--- src/rtl/cpu_pkg.sv ---
// Shared types and constants for the PC / exception datapath.
// Consumed by pc_exception_unit and branch_cond.
package cpu_pkg;

    typedef enum logic [2:0] {IDLE, SAVE, FETCH, WAIT, LOAD} excState_t;

    localparam logic [1:0] CAUSE_OPCODE = 2'd0;
    localparam logic [1:0] CAUSE_OVF    = 2'd1;
    localparam logic [1:0] CAUSE_DIV0   = 2'd2;
    localparam logic [1:0] CAUSE_ALIGN  = 2'd3;

    localparam logic [1:0] BR_EQ = 2'b00;
    localparam logic [1:0] BR_NE = 2'b01;
    localparam logic [1:0] BR_LE = 2'b10;
    localparam logic [1:0] BR_GT = 2'b11;

    // Priority pick; falls through to ALIGN only when no explicit request is present.
    function automatic logic [1:0] selectCause(input logic opc, input logic ovf,
                                               input logic div0);
        if (opc)       return CAUSE_OPCODE;
        else if (ovf)  return CAUSE_OVF;
        else if (div0) return CAUSE_DIV0;
        else           return CAUSE_ALIGN;
    endfunction

endpackage

--- src/rtl/pc_exception_unit_if.sv ---
// Bus between the PC source mux / memory side and the PC exception unit.
// master drives requests and memory data; slave (the unit) drives PC state.
interface pc_exception_unit_if;

    logic [31:0] pc_next;
    logic        pc_write;
    logic        pc_write_cond;
    logic [1:0]  branch_type;
    logic        alu_zero;
    logic        alu_gt;
    logic        exc_opcode;
    logic        exc_overflow;
    logic        exc_div0;
    logic [7:0]  mem_rdata;
    logic [31:0] pc;
    logic [31:0] epc;
    logic [1:0]  cause;
    logic [31:0] vec_addr;
    logic        vec_rd;
    logic        exc_busy;

    modport master (
        output pc_next, pc_write, pc_write_cond, branch_type, alu_zero, alu_gt,
               exc_opcode, exc_overflow, exc_div0, mem_rdata,
        input  pc, epc, cause, vec_addr, vec_rd, exc_busy
    );

    modport slave (
        input  pc_next, pc_write, pc_write_cond, branch_type, alu_zero, alu_gt,
               exc_opcode, exc_overflow, exc_div0, mem_rdata,
        output pc, epc, cause, vec_addr, vec_rd, exc_busy
    );

endinterface

--- src/rtl/branch_cond.sv ---
// Combinational branch-taken decode from the ALU flags.
module branch_cond
    import cpu_pkg::*;
(
    input  logic [1:0] branchType,
    input  logic       aluZero,
    input  logic       aluGt,
    output logic       taken
);

    always_comb begin
        taken = 1'b0;
        unique case (branchType)
            BR_EQ:   taken = aluZero;
            BR_NE:   taken = !aluZero;
            BR_LE:   taken = !aluGt;
            BR_GT:   taken = aluGt;
            default: taken = 1'b0;
        endcase
    end

endmodule

--- src/rtl/pc_exception_unit.sv ---
// Architectural PC, EPC and cause registers plus the exception vector-fetch sequencer.
// Optional misaligned-PC-write exception enabled by defining PC_ALIGN_CHECK_EN.
module pc_exception_unit
    import cpu_pkg::*;
#(
    parameter int unsigned VEC_BASE = 253,
    parameter int unsigned MEM_LAT  = 1
) (
    input  logic                 clk,
    input  logic                 reset,
    pc_exception_unit_if.slave   bus
);

    excState_t   stateQ, stateD;
    logic [31:0] pcQ, pcD;
    logic [31:0] epcQ, epcD;
    logic [1:0]  causeQ, causeD;
    logic [31:0] vecAddrQ, vecAddrD;
    logic [2:0]  cntQ, cntD;
    logic [7:0]  vecByteQ, vecByteD;

    logic taken;
    logic writeQual;
    logic alignExc;
    logic excAny;

    branch_cond uBranchCond (
        .branchType (bus.branch_type),
        .aluZero    (bus.alu_zero),
        .aluGt      (bus.alu_gt),
        .taken      (taken)
    );

    assign writeQual = bus.pc_write || (bus.pc_write_cond && taken);

`ifdef PC_ALIGN_CHECK_EN
    assign alignExc = writeQual && (bus.pc_next[1:0] != 2'b00);
`else
    assign alignExc = 1'b0;
`endif

    assign excAny = bus.exc_opcode || bus.exc_overflow || bus.exc_div0 || alignExc;

    always_comb begin
        stateD   = stateQ;
        pcD      = pcQ;
        epcD     = epcQ;
        causeD   = causeQ;
        vecAddrD = vecAddrQ;
        cntD     = cntQ;
        vecByteD = vecByteQ;
        unique case (stateQ)
            IDLE: begin
                // An exception request suppresses any PC write in the same cycle.
                if (excAny) begin
                    causeD = selectCause(bus.exc_opcode, bus.exc_overflow, bus.exc_div0);
                    stateD = SAVE;
                end else if (writeQual) begin
                    pcD = bus.pc_next;
                end
            end
            SAVE: begin
                epcD     = pcQ - 32'd4;
                vecAddrD = 32'(VEC_BASE) + {30'b0, causeQ};
                stateD   = FETCH;
            end
            FETCH: begin
                cntD   = 3'(MEM_LAT);
                stateD = WAIT;
            end
            WAIT: begin
                cntD = cntQ - 3'd1;
                // <= 1 rather than == 1 so a zero count can never strand the FSM.
                if (cntQ <= 3'd1) begin
                    cntD     = 3'd0;
                    vecByteD = bus.mem_rdata;
                    stateD   = LOAD;
                end
            end
            LOAD: begin
                pcD    = {24'b0, vecByteQ};
                stateD = IDLE;
            end
            default: stateD = IDLE;
        endcase
    end

    always_ff @(posedge clk or posedge reset) begin
        if (reset) begin
            stateQ   <= IDLE;
            pcQ      <= 32'd0;
            epcQ     <= 32'd0;
            causeQ   <= 2'd0;
            vecAddrQ <= 32'd0;
            cntQ     <= 3'd0;
            vecByteQ <= 8'd0;
        end else begin
            stateQ   <= stateD;
            pcQ      <= pcD;
            epcQ     <= epcD;
            causeQ   <= causeD;
            vecAddrQ <= vecAddrD;
            cntQ     <= cntD;
            vecByteQ <= vecByteD;
        end
    end

    assign bus.pc       = pcQ;
    assign bus.epc      = epcQ;
    assign bus.cause    = causeQ;
    assign bus.vec_addr = vecAddrQ;
    assign bus.vec_rd   = (stateQ == FETCH);
    assign bus.exc_busy = (stateQ != IDLE);

endmodule
--- src/flat_wrapper.sv ---
// flat-port wrapper written by rule: the top's interface ports become plain ports
module pc_exception_unit_flat import cpu_pkg::*;
#(
    parameter int unsigned VEC_BASE = 253,
    parameter int unsigned MEM_LAT  = 1
)
  (clk, reset, bus_pc_next, bus_pc_write, bus_pc_write_cond, bus_branch_type, bus_alu_zero, bus_alu_gt, bus_exc_opcode, bus_exc_overflow, bus_exc_div0, bus_mem_rdata, bus_pc, bus_epc, bus_cause, bus_vec_addr, bus_vec_rd, bus_exc_busy);
  pc_exception_unit_if bus_i ();
  input  logic clk;
  input  logic reset;
  input wire logic [$bits(bus_i.pc_next)-1:0] bus_pc_next;
  input wire logic [$bits(bus_i.pc_write)-1:0] bus_pc_write;
  input wire logic [$bits(bus_i.pc_write_cond)-1:0] bus_pc_write_cond;
  input wire logic [$bits(bus_i.branch_type)-1:0] bus_branch_type;
  input wire logic [$bits(bus_i.alu_zero)-1:0] bus_alu_zero;
  input wire logic [$bits(bus_i.alu_gt)-1:0] bus_alu_gt;
  input wire logic [$bits(bus_i.exc_opcode)-1:0] bus_exc_opcode;
  input wire logic [$bits(bus_i.exc_overflow)-1:0] bus_exc_overflow;
  input wire logic [$bits(bus_i.exc_div0)-1:0] bus_exc_div0;
  input wire logic [$bits(bus_i.mem_rdata)-1:0] bus_mem_rdata;
  output wire logic [$bits(bus_i.pc)-1:0] bus_pc;
  output wire logic [$bits(bus_i.epc)-1:0] bus_epc;
  output wire logic [$bits(bus_i.cause)-1:0] bus_cause;
  output wire logic [$bits(bus_i.vec_addr)-1:0] bus_vec_addr;
  output wire logic [$bits(bus_i.vec_rd)-1:0] bus_vec_rd;
  output wire logic [$bits(bus_i.exc_busy)-1:0] bus_exc_busy;
  assign bus_i.pc_next = bus_pc_next;
  assign bus_i.pc_write = bus_pc_write;
  assign bus_i.pc_write_cond = bus_pc_write_cond;
  assign bus_i.branch_type = bus_branch_type;
  assign bus_i.alu_zero = bus_alu_zero;
  assign bus_i.alu_gt = bus_alu_gt;
  assign bus_i.exc_opcode = bus_exc_opcode;
  assign bus_i.exc_overflow = bus_exc_overflow;
  assign bus_i.exc_div0 = bus_exc_div0;
  assign bus_i.mem_rdata = bus_mem_rdata;
  assign bus_pc = bus_i.pc;
  assign bus_epc = bus_i.epc;
  assign bus_cause = bus_i.cause;
  assign bus_vec_addr = bus_i.vec_addr;
  assign bus_vec_rd = bus_i.vec_rd;
  assign bus_exc_busy = bus_i.exc_busy;
  pc_exception_unit #(.VEC_BASE(VEC_BASE), .MEM_LAT(MEM_LAT)) u_core (.clk(clk), .reset(reset), .bus(bus_i));
endmodule
--- config.mk ---
export PLATFORM = ihp-sg13g2
export DESIGN_NAME = pc_exception_unit_flat
export DESIGN_NICKNAME = d
export VERILOG_FILES = /design/src/rtl/cpu_pkg.sv /design/src/rtl/pc_exception_unit_if.sv /design/src/rtl/branch_cond.sv /design/src/rtl/pc_exception_unit.sv /design/src/flat_wrapper.sv
export SDC_FILE = /design/constraint.sdc
export NUM_CORES = 1
export LEC_CHECK = 0
export BUFFER_PORTS_ARGS = -buffer_cell sg13g2_buf_2
export CORE_UTILIZATION = 40
export DETAILED_ROUTE_END_ITERATION = 12
export GPL_TIMING_DRIVEN = 0
export HOLD_SLACK_MARGIN = 0.02
export SYNTH_ARGS = -nofsm -noshare
export SYNTH_HDL_FRONTEND = slang
export SYNTH_SLANG_ARGS = --single-unit
--- constraint.sdc ---
create_clock -name clk -period 3.3 [get_ports clk]
set_input_delay 0 -clock clk [delete_from_list [all_inputs] [get_ports clk]]
set_output_delay 0 -clock clk [all_outputs]
set_load 0.02 [all_outputs]
---- Yosys cells after proc, flatten, opt, wreduce, memory -nomap -nowiden ----
Cells that the tools add are included.
storage, ports and cells
  output and inout port bits .............. 100
  input port bits ......................... 51
  register bits after elaboration ......... 112
  logic and storage cells ................. 49
cells by class
  magnitude comparators ................... 1
  eq/ne operators ......................... 11
  reduce and logical (&&, ||, !) cells .... 15
  add/sub/neg operators ................... 3
  multiplexer cells ....................... 12
operators by type and width
  kind                     count
  $mux W32                 2
  $pmux W32 S2             1
  $sub A32 B3 Y32 const B  1
  $pmux W3 S4              1
  $add A8 B2 Y9 const A    1
  $mux W3                  3
  $eq A3 B2 Y1 const B     2
  $ne A2 B1 Y1 const B     3
  $pmux W3 S2              1
  $reduce_and A2 Y1        3
  $eq A2 B2 Y1 const B     2
  $mux W2                  2
  $pmux W1 S4              1
  $reduce_bool A2 Y1       2
  $eq A3 B1 Y1 const B     1
  $eq A3 B3 Y1 const B     1
  $le A3 B1 Y1 const B     1
  $logic_not A3 Y1         1
  $logic_or A1 B1 Y1       3
  $reduce_and A3 Y1        1
  $reduce_bool A3 Y1       1
  $sub A3 B1 Y3 const B    1
  $eq A2 B1 Y1 const B     1
  $logic_not A1 Y1         2
  4 further kinds          4

---- Logic depth before layout (Yosys ltp) ----
Gate-level depths: netlist of run 1.
  word-level depth ........................ 7
  depth in mapped cells ................... 9
  gate-level depth less buffers ........... 5

---- By module ----
Synthesis of run 1 repeated with hierarchy kept, for this count alone.
unflattened totals
  cell total of the unflattened synthesis .. 398
  area, all modules ....................... 7038.7 um2
modules (own cells, without submodules)
  module             sequential area each (um2)  cells an instance  area an instance (um2)  instances
  pc_exception_unit  4115.1                      395                7004.2                  1
  branch_cond        0.0                         3                  34.5                    1

---- Least setup slack after synthesis of run 1 ----
OpenSTA, ideal clock, no wires.
  path kind ............................... register -> register
  start point ............................. reg u_core.pcQ[2] (netlist: u_core.bus.pc[2])
  end point ............................... reg u_core.epcQ[19] (netlist: u_core.bus.epc[19])
  path buffers ............................ 2
  stages on the path, launching flop included .. 8
  data arrival time ....................... 1.258 ns
  path slack .............................. 1.916 ns
  cell sequence ........................... dfrbpq_1 -> buf_8 -> nor4_2 -> nand4_1 -> buf_4 -> nor4_1 -> xnor2_1 -> o21ai_1
between the ends
  cells in the longest elaborated chain, start to end .. 1
RTL lines
  item                      line                      RTL
  start: declaration        pc_exception_unit.sv:15   logic [31:0] pcQ, pcD;
  start signal: assignment  pc_exception_unit.sv:99   pcQ <= pcD;
  $sub A32 B3 Y32           pc_exception_unit.sv:63   epcD = pcQ - 32'd4;
  end signal: assignment    pc_exception_unit.sv:100  epcQ <= epcD;
  end: declaration          pc_exception_unit.sv:16   logic [31:0] epcQ, epcD;
No other way between the ends.
A chain may end at the register's enable or synchronous reset.

---- Worst setup path in the final report of run 1 ----
  start point ............................. reg u_core.stateQ[2]
  end point ............................... reg u_core.epcQ[4] (netlist: u_core.bus.epc[4])
between the ends
  cells in the longest elaborated chain, start to end .. 1
RTL lines
  item                      line                     RTL
  start: declaration        pc_exception_unit.sv:14  excState_t stateQ, stateD;
  start signal: assignment  pc_exception_unit.sv:98  stateQ <= stateD;
  $eq A3 B1 Y1              pc_exception_unit.sv:52  unique case (stateQ)
No other way between the ends.

==> summary.md, run 1 <==
| Metric | Value |
|---|---|
| CTS root buf | `buf_8` |
| Num rows | `39` |
| First-pass GRT wire length | `37430 µm` |
| Die W | `184.6 µm` |
| Num CTS Buffers | `17` |
| Post-Route WL | `around 25000 µm` |
| Initial core utilization | `0.4067` |
| Worst-Skew Late Latency | `approximately 300 ps` |
| IR drop worst, VDD | `roughly 12 mV` |
| CP Class | `reg2reg` |
| Mapped Area | `a little under 0.009 mm²` |
| Status | `complete, but fails checks` |
| Most frequent CP cell | `buf_1` |
| Clock Skew | `between 3 and 4 ps` |
| TAP cells | `0` |
| Post-DP HPWL | `19320 µm` |
| Synth Register Bits | `84` |
| Endpoints failing hold | `0` |
| Total negative slack | `0 ps` |
| # nets final | `just under 900` |
| Min Clock Period, post-route | `about 2100 ps` |
| Area Overhead vs Synth | `36.33%` |
| Mean post-synth cell area | `15.65 µm²` |
| Cell Pwr Density | `roughly 400 mW/mm²` |
| Share of layout cells above drive strength 1 | `0.1955` |
| Failing checks | `fanout limit` |
| Clk buf depth | `2` |
| Slew HR | `0.8461` |
| Slowest cell delay on critical path | `~260 ps` |
| Tcrit/Tclk final | `0.6402` |
| GR Util All Layers | `0.09858` |
| Leak | `about 700 nW` |
| Largest net degree at the start of global routing | `17` |
| Post-route ant nets | `0` |
| Initial antenna violation count | `0` |
| CTS tree | `built` |
| Detailed-route DRC error count | `0` |
| Max-fanout violation count | `1` |
| I/O Buffers | `roughly 130` |
| Wirelength per Cell | `29.61 µm` |
| Number of H-tree levels | `4` |
| CP Max Fanout | `8` |
| Slew at the pin with the worst max-slew slack | `between 300 and 400 ps` |
| GP Congestion | `about 0.53` |
| CP arrival | `roughly 2300 ps` |
| Initial drt markers | `around 340` |
| FMAX | `between 400 and 500 MHz` |
| Via count | `roughly 5200` |
| RSZ-0062 raised after global routing | `no` |
| CP max-delay cell | `buf_1` |
| CP Capture Type | `flip-flop` |
| Max Cap Viol | `0` |
| Worst setup SP type | `flip-flop` |
| Worst min path class | `in2reg` |
| Final setup viols | `0` |
| Final Instance Area | `0.01220 mm²` |
| Placed Cells | `slightly below 800` |
| Vias in the first global route | `5192` |
| Core outline area | `between 0.02 and 0.025 mm²` |
| Global route overflow | `0` |
| Post-synthesis sequential area ratio | `0.4598` |
| Req. time, crit path | `~3500 ps` |
| Postcts setup bufs | `0` |
| Register clock-pin slew on the reported worst setup and hold paths | `30 ps` |
| Post_cts resized | `0` |
| Number of antenna diodes | `0` |
| Synthesis warning total | `1` |
| IO Pins | `151` |
| Vias per std cell | `6.166` |
| CTS Sinks | `84` |
| Worst path cell trace | `buf_1, buf_1, nand3b_1, buf_1, buf_1, buf_1, buf_1, buf_1, buf_1, a22oi_1` |
| Die height | `~180 µm` |
| Die ar. | `0.03407 mm²` |
| Final non-filler cell total | `849` |
| Slew Limit Fails | `0` |
| Yosys cell types | `29` |
| Drt pass-1 iters | `4` |
| Fillers | `1224` |
| Post-DP Area | `about 0.011 mm²` |
| Mapped Cells | `approximately 570` |
path summary, 6_finish.rpt:
path	end	startpoint	cells past startpoint	slack [ps]
min in group asynchronous	u_core.bus.epc[8]$_DFFE_PP0P_	reset	4	290
worst max register to register	u_core.bus.epc[4]$_DFFE_PP0P_	u_core.stateQ[2]$_DFFE_PP0P_	10	1190
max in group asynchronous	u_core.bus.pc[3]$_DFFE_PP0P_	reset	6	2510
worst max-delay path	u_core.bus.epc[4]$_DFFE_PP0P_	u_core.stateQ[2]$_DFFE_PP0P_	10	1190
worst min register to register	u_core.bus.epc[7]$_DFFE_PP0P_	u_core.bus.epc[7]$_DFFE_PP0P_	2	280
worst min-delay path	u_core.bus.pc[28]$_DFFE_PP0P_	bus_pc_write	4	100
worst max-delay path, delay by kind of cell, from the launching register on:
kind            cells  cell delay, ps
flops               1             170
buf+inv             8            1570
compound gates      1             120
simple gates        1             110
registers in the layout (all words and copies together) (netlist names):
register / count
u_core.bus.epc: 32
u_core.bus.pc: 32
u_core.vecByteQ: 8
u_core.bus.vec_addr: 4
u_core.cntQ: 3
u_core.stateQ: 3
u_core.bus.cause: 2
cell usage in the layout (no fill, tap or decap), drive strengths merged:
master and count:
a21oi 8, nand3b 28, and2 2, dfrbpq 84, tielo 23, nand2 42
inv 35, nor3 17, nor2b 5, nand3 87, a22oi 13, nor2 17
nand4 30, dlygate4sd3 45, and3 1, buf 282, nand2b 3, nor4 11
mux2 33, a21o 8, xnor2 15, or2 11, or3 1, xor2 2
o21ai 46
cell usage after synthesis (all sizes together):
cell	n	share of area
nand3	87	0.088
buf	84	0.074
dfrbpq	84	0.46
o21ai	46	0.047
nand2	42	0.034
mux2	33	0.067
nand4	30	0.036
nand3b	28	0.040
inv	23	0.014
nor2	17	0.014
nor3	17	0.020
xnor2	15	0.024
a22oi	13	0.016
nor4	11	0.018
or2	11	0.011
a21o	8	0.011
a21oi	8	0.0081
nor2b	5	0.0051
nand2b	3	0.0030
and2	2	0.0020
xor2	2	0.0032
and3	1	0.0014
or3	1	0.0014
tielo	1	0.00081
metrics by stage:
stage,util,total power [W],setup slack [ps],hold slack [ps]
after floorplan,-,0.003131,1637,108.9
after global placement,0.4659,0.003699,1008,188.9
after detailed placement,0.4840,0.003809,1198,195.5
after CTS,0.5545,0.004952,1197,79.45
after global routing,0.5545,0.005185,1007,83.34
final,0.5545,0.004932,1187,98.04
metal layers:
| layer | vias up | GRT usage | wire length [µm] |
|---|---|---|---|
| Metal1 | 2572 | - | - |
| Metal2 | 2408 | 0.2554 | 12960 |
| Metal3 | 251 | 0.1475 | 10700 |
| Metal4 | 4 | 0.003293 | 1473 |
| Metal5 | - | 0 | 5 |
area by class of cell:
class / count / area, µm² / share of cell area
plain buffers: 84 / 662.3 / 0.05428
clock buffers: 17 / 749.3 / 0.06141
clock inverters: 12 / 65.32 / 0.005353
inverters: 23 / 125.2 / 0.01026
multi-input cells: 380 / 4041 / 0.3312
flip-flops and latches: 84 / 4115 / 0.3373
tie cells: 23 / 166.9 / 0.01368
repair buffers: 226 / 2277 / 0.1866
cells by family after synthesis:
kind of cell / after synthesis / share of synthesized area
compound gates: 75 / 0.08185
xor+xnor: 17 / 0.02757
buf+inv: 107 / 0.08798
flops: 84 / 0.4598
mux: 33 / 0.06690
other cells: 1 / 0.0008109
simple gates: 255 / 0.2751
power by group:
group / internal [W] / total (W) / switching, W
Sequential: 0.00195 / 0.00216 / 0.000206
Combinational: 0.000704 / 0.00169 / 0.000987
Clock: 0.000736 / 0.00108 / 0.000345
what timing repair did:
action / 4_1_cts / 5_1_grt
hold buffers: 45 / 0
endpoints found under the hold margin: 42 / 0
setup endpoints to repair: 0 / 0
No activity file was read; power rests on OpenSTA's default activity.
==> inputs of run 2 (changes only) <==
==> constraint.sdc (replaced) <==
create_clock -name clk -period 2.2 [get_ports clk]
set_input_delay 0 -clock clk [delete_from_list [all_inputs] [get_ports clk]]
set_output_delay 0 -clock clk [all_outputs]
set_load 0.02 [all_outputs]
==> run 2 against run 1 <==
Compared with the run above: the run still ends with fanout limit unresolved; clock skew barely moved; sequential power is 50% higher; wire length hardly changed; largest cell class unchanged; maximum frequency up 5.8%.
==> summary.md, run 2 (same netlist as run 1, synthesis figures left out) <==
| Metric | Value |
|---|---|
| Worst min path class | `in2reg` |
| Slew at the pin with the worst max-slew slack | `379.4 ps (-6.427 ps)` |
| Number of antenna diodes | `0 (unchanged)` |
| Final setup viols | `0 (unchanged)` |
| Total Power | `0.007399 W (+50%)` |
| Commonest non-fill, non-tap cells in the layout | `buf_2 (139), buf_1 (123), nand3_1 (87)` |
| GP Congestion | `0.5349 (unchanged)` |
| Tcrit/Tclk final | `0.9080 (+0.2678)` |
| Fillers | `1225 (+0.082%)` |
| Clk buf depth | `2 (unchanged)` |
| Global route overflow | `0 (unchanged)` |
| CP bufs+invs | `8 (unchanged)` |
| Worst path cell trace | `buf_1, buf_1, nand3b_1, buf_1, buf_1, buf_1, buf_2, buf_1, buf_1, a22oi_1` |
| CTS root buf | `buf_8` |
| Slowest cell delay on critical path | `260 ps (about the same)` |
| CP Capture Type | `flip-flop` |
| Largest net degree at the start of global routing | `17 (unchanged)` |
| Share of layout cells above drive strength 1 | `0.1967 (+0.001178)` |
| I/O Buffers | `126 (unchanged)` |
| CP Class | `reg2reg` |
| Min Clock Period, post-route | `1998 ps (-115.1 ps)` |
| Number of H-tree levels | `4 (unchanged)` |
| Initial antenna violation count | `0 (unchanged)` |
| FMAX | `500.6 MHz (+5.8%)` |
| CP Max Fanout | `8 (unchanged)` |
| Die W | `184.6 µm (unchanged)` |
| Endpoints failing hold | `0 (unchanged)` |
| Vias in the first global route | `5192 (unchanged)` |
| Cell Pwr Density | `606.3 mW/mm² (+50%)` |
| Via count | `5230 (-0.096%)` |
| Area Overhead vs Synth | `36.35% (about the same)` |
| GR Util All Layers | `0.09858 (unchanged)` |
| Initial drt markers | `339 (+0.59%)` |
| Req. time, crit path | `2370 ps (-1100 ps)` |
| Max-fanout violation count | `1 (unchanged)` |
| Failing checks | `fanout limit` |
| Status | `complete, but fails checks` |
| Final core occ | `0.5545 (about the same)` |
| Clock Skew | `3.563 ps (-0.04508 ps)` |
| Post-Route WL | `25140 µm (about the same)` |
| Slew HR | `0.8487 (+0.002563)` |
| Core outline area | `0.02201 mm² (unchanged)` |
| Worst-Skew Late Latency | `300 ps (about the same)` |
| CTS Sinks | `84 (unchanged)` |
| Register Area | `0.004115 mm² (unchanged)` |
| Most frequent CP cell | `buf_1` |
| Leak | `698.7 nW (about the same)` |
| Detailed-route DRC error count | `0 (unchanged)` |
| Wirelength per Cell | `29.61 µm (about the same)` |
| Initial core utilization | `0.4067 (unchanged)` |
| Worst setup SP type | `flip-flop` |
| Commonest non-fill, non-tap cell in the layout | `buf_2` |
| CP delay by family, top | `buffers and inverters` |
| Post-route ant nets | `0 (unchanged)` |
| IR drop worst, VDD | `17.86 mV (+50%)` |
| Vias per std cell | `6.160 (about the same)` |
| Slew Limit Fails | `0 (unchanged)` |
| CP max-delay cell | `buf_1` |
| TAP cells | `0 (unchanged)` |
| IO Pins | `151 (unchanged)` |
| Drt pass-1 iters | `5 (+1)` |
| RSZ-0062 raised after global routing | `no` |
| First-pass GRT wire length | `37430 µm (unchanged)` |
| Num rows | `39 (unchanged)` |
| Die height | `184.6 µm (unchanged)` |
| Post-DP HPWL | `19320 µm (unchanged)` |
| Max Cap Viol | `0 (unchanged)` |
| # nets final | `890 (unchanged)` |
| Num CTS Buffers | `17 (unchanged)` |
| Register clock-pin slew on the reported worst setup and hold paths | `30 ps (about the same)` |
| Total negative slack | `0 ps (unchanged)` |
| Die ar. | `0.03407 mm² (unchanged)` |
| CP arrival | `2170 ps (-110 ps)` |
| Multi-input gate area | `0.004041 mm² (unchanged)` |
| CTS tree | `built` |
-- run 2: worst min-delay path: stages --
cell and delay (ps):
buf_1 90, buf_1 110, nand4_1 60, nand3_1 80
-- run 2: path summary, 6_finish.rpt --
| kind | slack, ps | to | start | depth (start not counted) |
|---|---|---|---|---|
| hold / removal | 90 | u_core.bus.pc[28]$_DFFE_PP0P_ | bus_pc_write | 4 |
| hold reg to reg | 280 | u_core.bus.epc[7]$_DFFE_PP0P_ | u_core.bus.epc[7]$_DFFE_PP0P_ | 2 |
| setup / recovery | 200 | u_core.bus.epc[4]$_DFFE_PP0P_ | u_core.stateQ[2]$_DFFE_PP0P_ | 10 |
| min in group asynchronous | 290 | u_core.bus.epc[8]$_DFFE_PP0P_ | reset | 4 |
| setup reg to reg | 200 | u_core.bus.epc[4]$_DFFE_PP0P_ | u_core.stateQ[2]$_DFFE_PP0P_ | 10 |
| max in group asynchronous | 1410 | u_core.bus.pc[3]$_DFFE_PP0P_ | reset | 6 |
-- run 2: what timing repair did --
item	4_1_cts	5_1_grt
hold endpoints to repair	42	0
gates resized for setup	0	1
endpoints found under the setup margin	0	8
hold buffers	45	0
setup buffers	0	0
-- run 2: per-stage QoR --
stage / hold slack [ps] / instance area, µm² / cells / setup WS [ps]
2_1_floorplan: 108.9 / 9110 / 594 / 537.5
3_3_place_gp: 188.9 / 10250 / 720 / -92.43
3_5_place_dp: 195.5 / 10650 / 775 / 98.19
4_1_cts: 79.45 / 12200 / 849 / 96.66
5_1_grt: 83.34 / 12200 / 849 / 37.48
6_report: 94.58 / 12200 / 849 / 202.4
-- run 2: metal layers --
metal   wire (µm)  GRT usage  vias up
Metal2      12920     0.2554     2396
Metal5          2          0        -
Metal3      10700     0.1475      261
Metal4       1519   0.003293        2
Metal1          -          -     2571
-- run 2: area by class of cell --
| class | instances | share of cell area |
|---|---|---|
| Clock buffer | 17 | 0.06140 |
| Timing Repair Buffer | 226 | 0.1867 |
| Sequential cell | 84 | 0.3372 |
| Clock inverter | 12 | 0.005352 |
| Multi-Input combinational cell | 380 | 0.3311 |
| Tie cell | 23 | 0.01368 |
| Buffer | 84 | 0.05427 |
| Inverter | 23 | 0.01026 |
-- run 2: power breakdown --
part	total, W	switching, W	internal, W
sequential	0.00324	0.000309	0.00293
clock	0.00162	0.000517	0.00110
combinational	0.00254	0.00148	0.00106
==> inputs of run 3 (changes only) <==
--- a/config.mk
+++ b/config.mk
@@ -6,7 +6,7 @@
 export NUM_CORES = 1
 export LEC_CHECK = 0
 export BUFFER_PORTS_ARGS = -buffer_cell sg13g2_buf_2
-export CORE_UTILIZATION = 40
+export CORE_UTILIZATION = 35
 export DETAILED_ROUTE_END_ITERATION = 12
 export GPL_TIMING_DRIVEN = 0
 export HOLD_SLACK_MARGIN = 0.02
==> run 3 against run 2 <==
Compared with the run above: cell area fell by 0.13%; the run still ends with fanout limit unresolved; non-clock buffer count is 2 lower; die area increased by 12%; maximum frequency increased by 1.4%; wire length down 5.1%; sequential share of layout area about the same; total power decreased by 0.80%; setup slack improved by 27 ps; clock-buffer cell count is the same; clock power about the same; worst hold slack worse by 36 ps.
==> summary.md, run 3 (same netlist as run 1, synthesis figures left out) <==
| Metric | Value |
|---|---|
| Status | `complete, but fails checks` |
| Failing checks | `fanout limit` |
| Worst Hold End | `u_core.bus.pc[27]$_DFFE_PP0P_` |
| CP max-delay cell | `buf_1` |
| Worst setup SP type | `flip-flop` |
| Slew Limit Fails | `0 (unchanged)` |
| Slowest cell delay on critical path | `180 ps (-80 ps)` |
| Initial drt markers | `345 (+1.8%)` |
| Placed Cells | `773 (-0.26%)` |
| Detailed-route DRC error count | `0 (unchanged)` |
| Commonest non-fill, non-tap cells in the layout | `buf_2 (138), buf_1 (122), nand3_1 (87)` |
| Hold_ws | `58.50 ps (-36.09 ps)` |
| CP delay by family, top | `buffers and inverters` |
| Core outline area | `0.02470 mm² (+12%)` |
| Final non-filler cell total | `847 (-0.24%)` |
| Reg-to-Reg End | `u_core.bus.pc[30]$_DFFE_PP0P_` |
| TAP cells | `0 (unchanged)` |
| Die W | `194.9 µm (+5.6%)` |
| Vias per std cell | `5.911 (-4.0%)` |
| Cts hold-fix bufs | `45 (unchanged)` |
| CP Class | `reg2reg` |
| IO Pins | `151 (unchanged)` |
| Drt pass-1 iters | `5 (unchanged)` |
| Wirelength per Cell | `28.15 µm (-4.9%)` |
| Post-Route WL | `23850 µm (-5.1%)` |
| Endpoints failing hold | `0 (unchanged)` |
| Fillers | `1492 (+22%)` |
| Post-route ant nets | `0 (unchanged)` |
| I/O Buffers | `126 (unchanged)` |
| Min Clock Period, post-route | `1971 ps (-27.04 ps)` |
| Postcts setup bufs | `0 (unchanged)` |
| Metal2 usage | `0.2118 (-0.04361)` |
| Register clock-pin slew on the reported worst setup and hold paths | `30 ps (about the same)` |
| R2R cell count | `13 (+3)` |
| Clock Skew | `3.922 ps (+0.3591 ps)` |
| Min-delay src | `bus_pc_write` |
| Max-fanout violation count | `1 (unchanged)` |
| Die height | `194.9 µm (+5.6%)` |
| CP bufs+invs | `9 (+1)` |
| RSZ-0062 raised after global routing | `no` |
| Global route overflow | `0 (unchanged)` |
| Post-DP HPWL | `18730 µm (-3.0%)` |
| CTS tree | `built` |
| Num rows | `41 (+5.1%)` |
| Metal3 Use GR | `0.1302 (-0.01734)` |
| Final setup viols | `0 (unchanged)` |
| Slew HR | `0.8544 (+0.005758)` |
| FF-to-FF setup slack | `230 ps (+30 ps)` |
| Worst path cell trace | `buf_2, buf_1, nor2_1, nand2_1, buf_2, buf_2, buf_1, buf_2, buf_1, buf_2, buf_1, nand3_1, nand3_1` |
| Cell Pwr Density | `602.2 mW/mm² (-0.67%)` |
| CP arrival | `2140 ps (-30 ps)` |
| Slew at the pin with the worst max-slew slack | `365.0 ps (-14.44 ps)` |
| Hold depth | `4 (unchanged)` |
| FMAX | `507.5 MHz (+1.4%)` |
| Number of H-tree levels | `4 (unchanged)` |
| Commonest non-fill, non-tap cell in the layout | `buf_2` |
| Via count | `5007 (-4.3%)` |
| Worst-Skew Late Latency | `290 ps (about the same)` |
| Routing usage on Metal4 | `0.002665 (-0.0006281)` |
| Die ar. | `0.03799 mm² (+12%)` |
| Vias in the first global route | `5194 (+0.039%)` |
| Top Usage Layer GRT | `Metal2` |
| Worst min path class | `in2reg` |
| Number of antenna diodes | `0 (unchanged)` |
| Most frequent CP cell | `buf_2` |
| Share of layout cells above drive strength 1 | `0.1960 (-0.0007162)` |
| CP Capture Type | `flip-flop` |
| Leak | `858.2 nW (+23%)` |
| IR drop worst, VDD | `11.13 mV (-38%)` |
| CTS Sinks | `84 (unchanged)` |
| Post_cts resized | `0 (unchanged)` |
| Initial antenna violation count | `0 (unchanged)` |
| # nets final | `888 (-0.22%)` |
| First-pass GRT wire length | `36360 µm (-2.9%)` |
| Req. time, crit path | `2370 ps (about the same)` |
| Num CTS Buffers | `17 (unchanged)` |
| CP Max Fanout | `8 (unchanged)` |
| Largest net degree at the start of global routing | `17 (unchanged)` |
| Worst R2R Start | `u_core.stateQ[0]$_DFFE_PP0P_` |
| CTS root buf | `buf_8` |
| Clk buf depth | `2 (unchanged)` |
| Max Cap Viol | `0 (unchanged)` |
| GP Congestion | `0.5451 (+1.9%)` |
| Initial core utilization | `0.3624 (-0.04431)` |
| Tcrit/Tclk final | `0.8957 (-0.01229)` |
| Area Overhead vs Synth | `36.16%` |
| GR Util All Layers | `0.08384 (-0.01474)` |
## run 3: cell types whose count changed in the layout (fill, tap and decap cells not counted)
cell and change:
buf_2 -1, buf_1 -1
## run 3: worst max-delay path by stage
stage,start,endpoint,slack (ps),depth (start not counted)
2_1_floorplan,reset,u_core.bus.cause[0]$_DFFE_PP0P_,540,1
3_3_place_gp,reset,u_core.bus.epc[21]$_DFFE_PP0P_,-150,2
3_5_place_dp,u_core.stateQ[0]$_DFFE_PP0P_,u_core.bus.pc[30]$_DFFE_PP0P_,280,13
4_1_cts,u_core.stateQ[0]$_DFFE_PP0P_,u_core.bus.pc[30]$_DFFE_PP0P_,260,13
5_1_grt,u_core.stateQ[0]$_DFFE_PP0P_,u_core.bus.pc[30]$_DFFE_PP0P_,50,13
6_report,u_core.stateQ[0]$_DFFE_PP0P_,u_core.bus.pc[30]$_DFFE_PP0P_,230,13
## run 3: power breakdown
| group | switching (W) | internal, W |
|---|---|---|
| clock network | 0.000512 | 0.00110 |
| registers | 0.000298 | 0.00293 |
| logic | 0.00144 | 0.00106 |
| total | 0.00225 | 0.00509 |
## run 3: routing by layer
metal	routed length, µm	vias up	part of all wire
Metal1	-	2569	-
Metal2	12430	2293	0.52
Metal3	10470	143	0.44
Metal4	914	2	0.038
Metal5	34	-	0.0014
## run 3: area by class of cell
cell class | instances | area, µm² | area share
tie | 23 | 166.9 | 0.01370
timing repair buffer | 224 | 2263 | 0.1856
clock inverter | 12 | 65.32 | 0.005360
buffer | 84 | 662.3 | 0.05434
sequential | 84 | 4115 | 0.3377
clock buffer | 17 | 749.3 | 0.06149
multi-input combinational | 380 | 4041 | 0.3315
inverter | 23 | 125.2 | 0.01027
## run 3: worst reg2reg max path, stage delays in order, from the launching register on
cell and delay [ps]:
dfrbpq_1 170, buf_2 70, buf_1 150, nor2_1 150
nand2_1 70, buf_2 110, buf_2 100, buf_1 180
buf_2 140, buf_1 180, buf_2 150, buf_1 180
nand3_1 140, nand3_1 60
## run 3: stage by stage
stage	utilization	power (W)	setup slack [ps]	instance area [µm²]	TNS, ps
floorplan	-	0.004697	537.5	9110	0
global route	0.4935	0.007750	51.31	12190	0
CTS	0.4935	0.007383	259.5	12190	0
detailed placement	0.4307	0.005679	276.2	10640	0
global placement	0.4151	0.005556	-149.2	10250	-10080
finish	0.4935	0.007339	229.4	12190	0
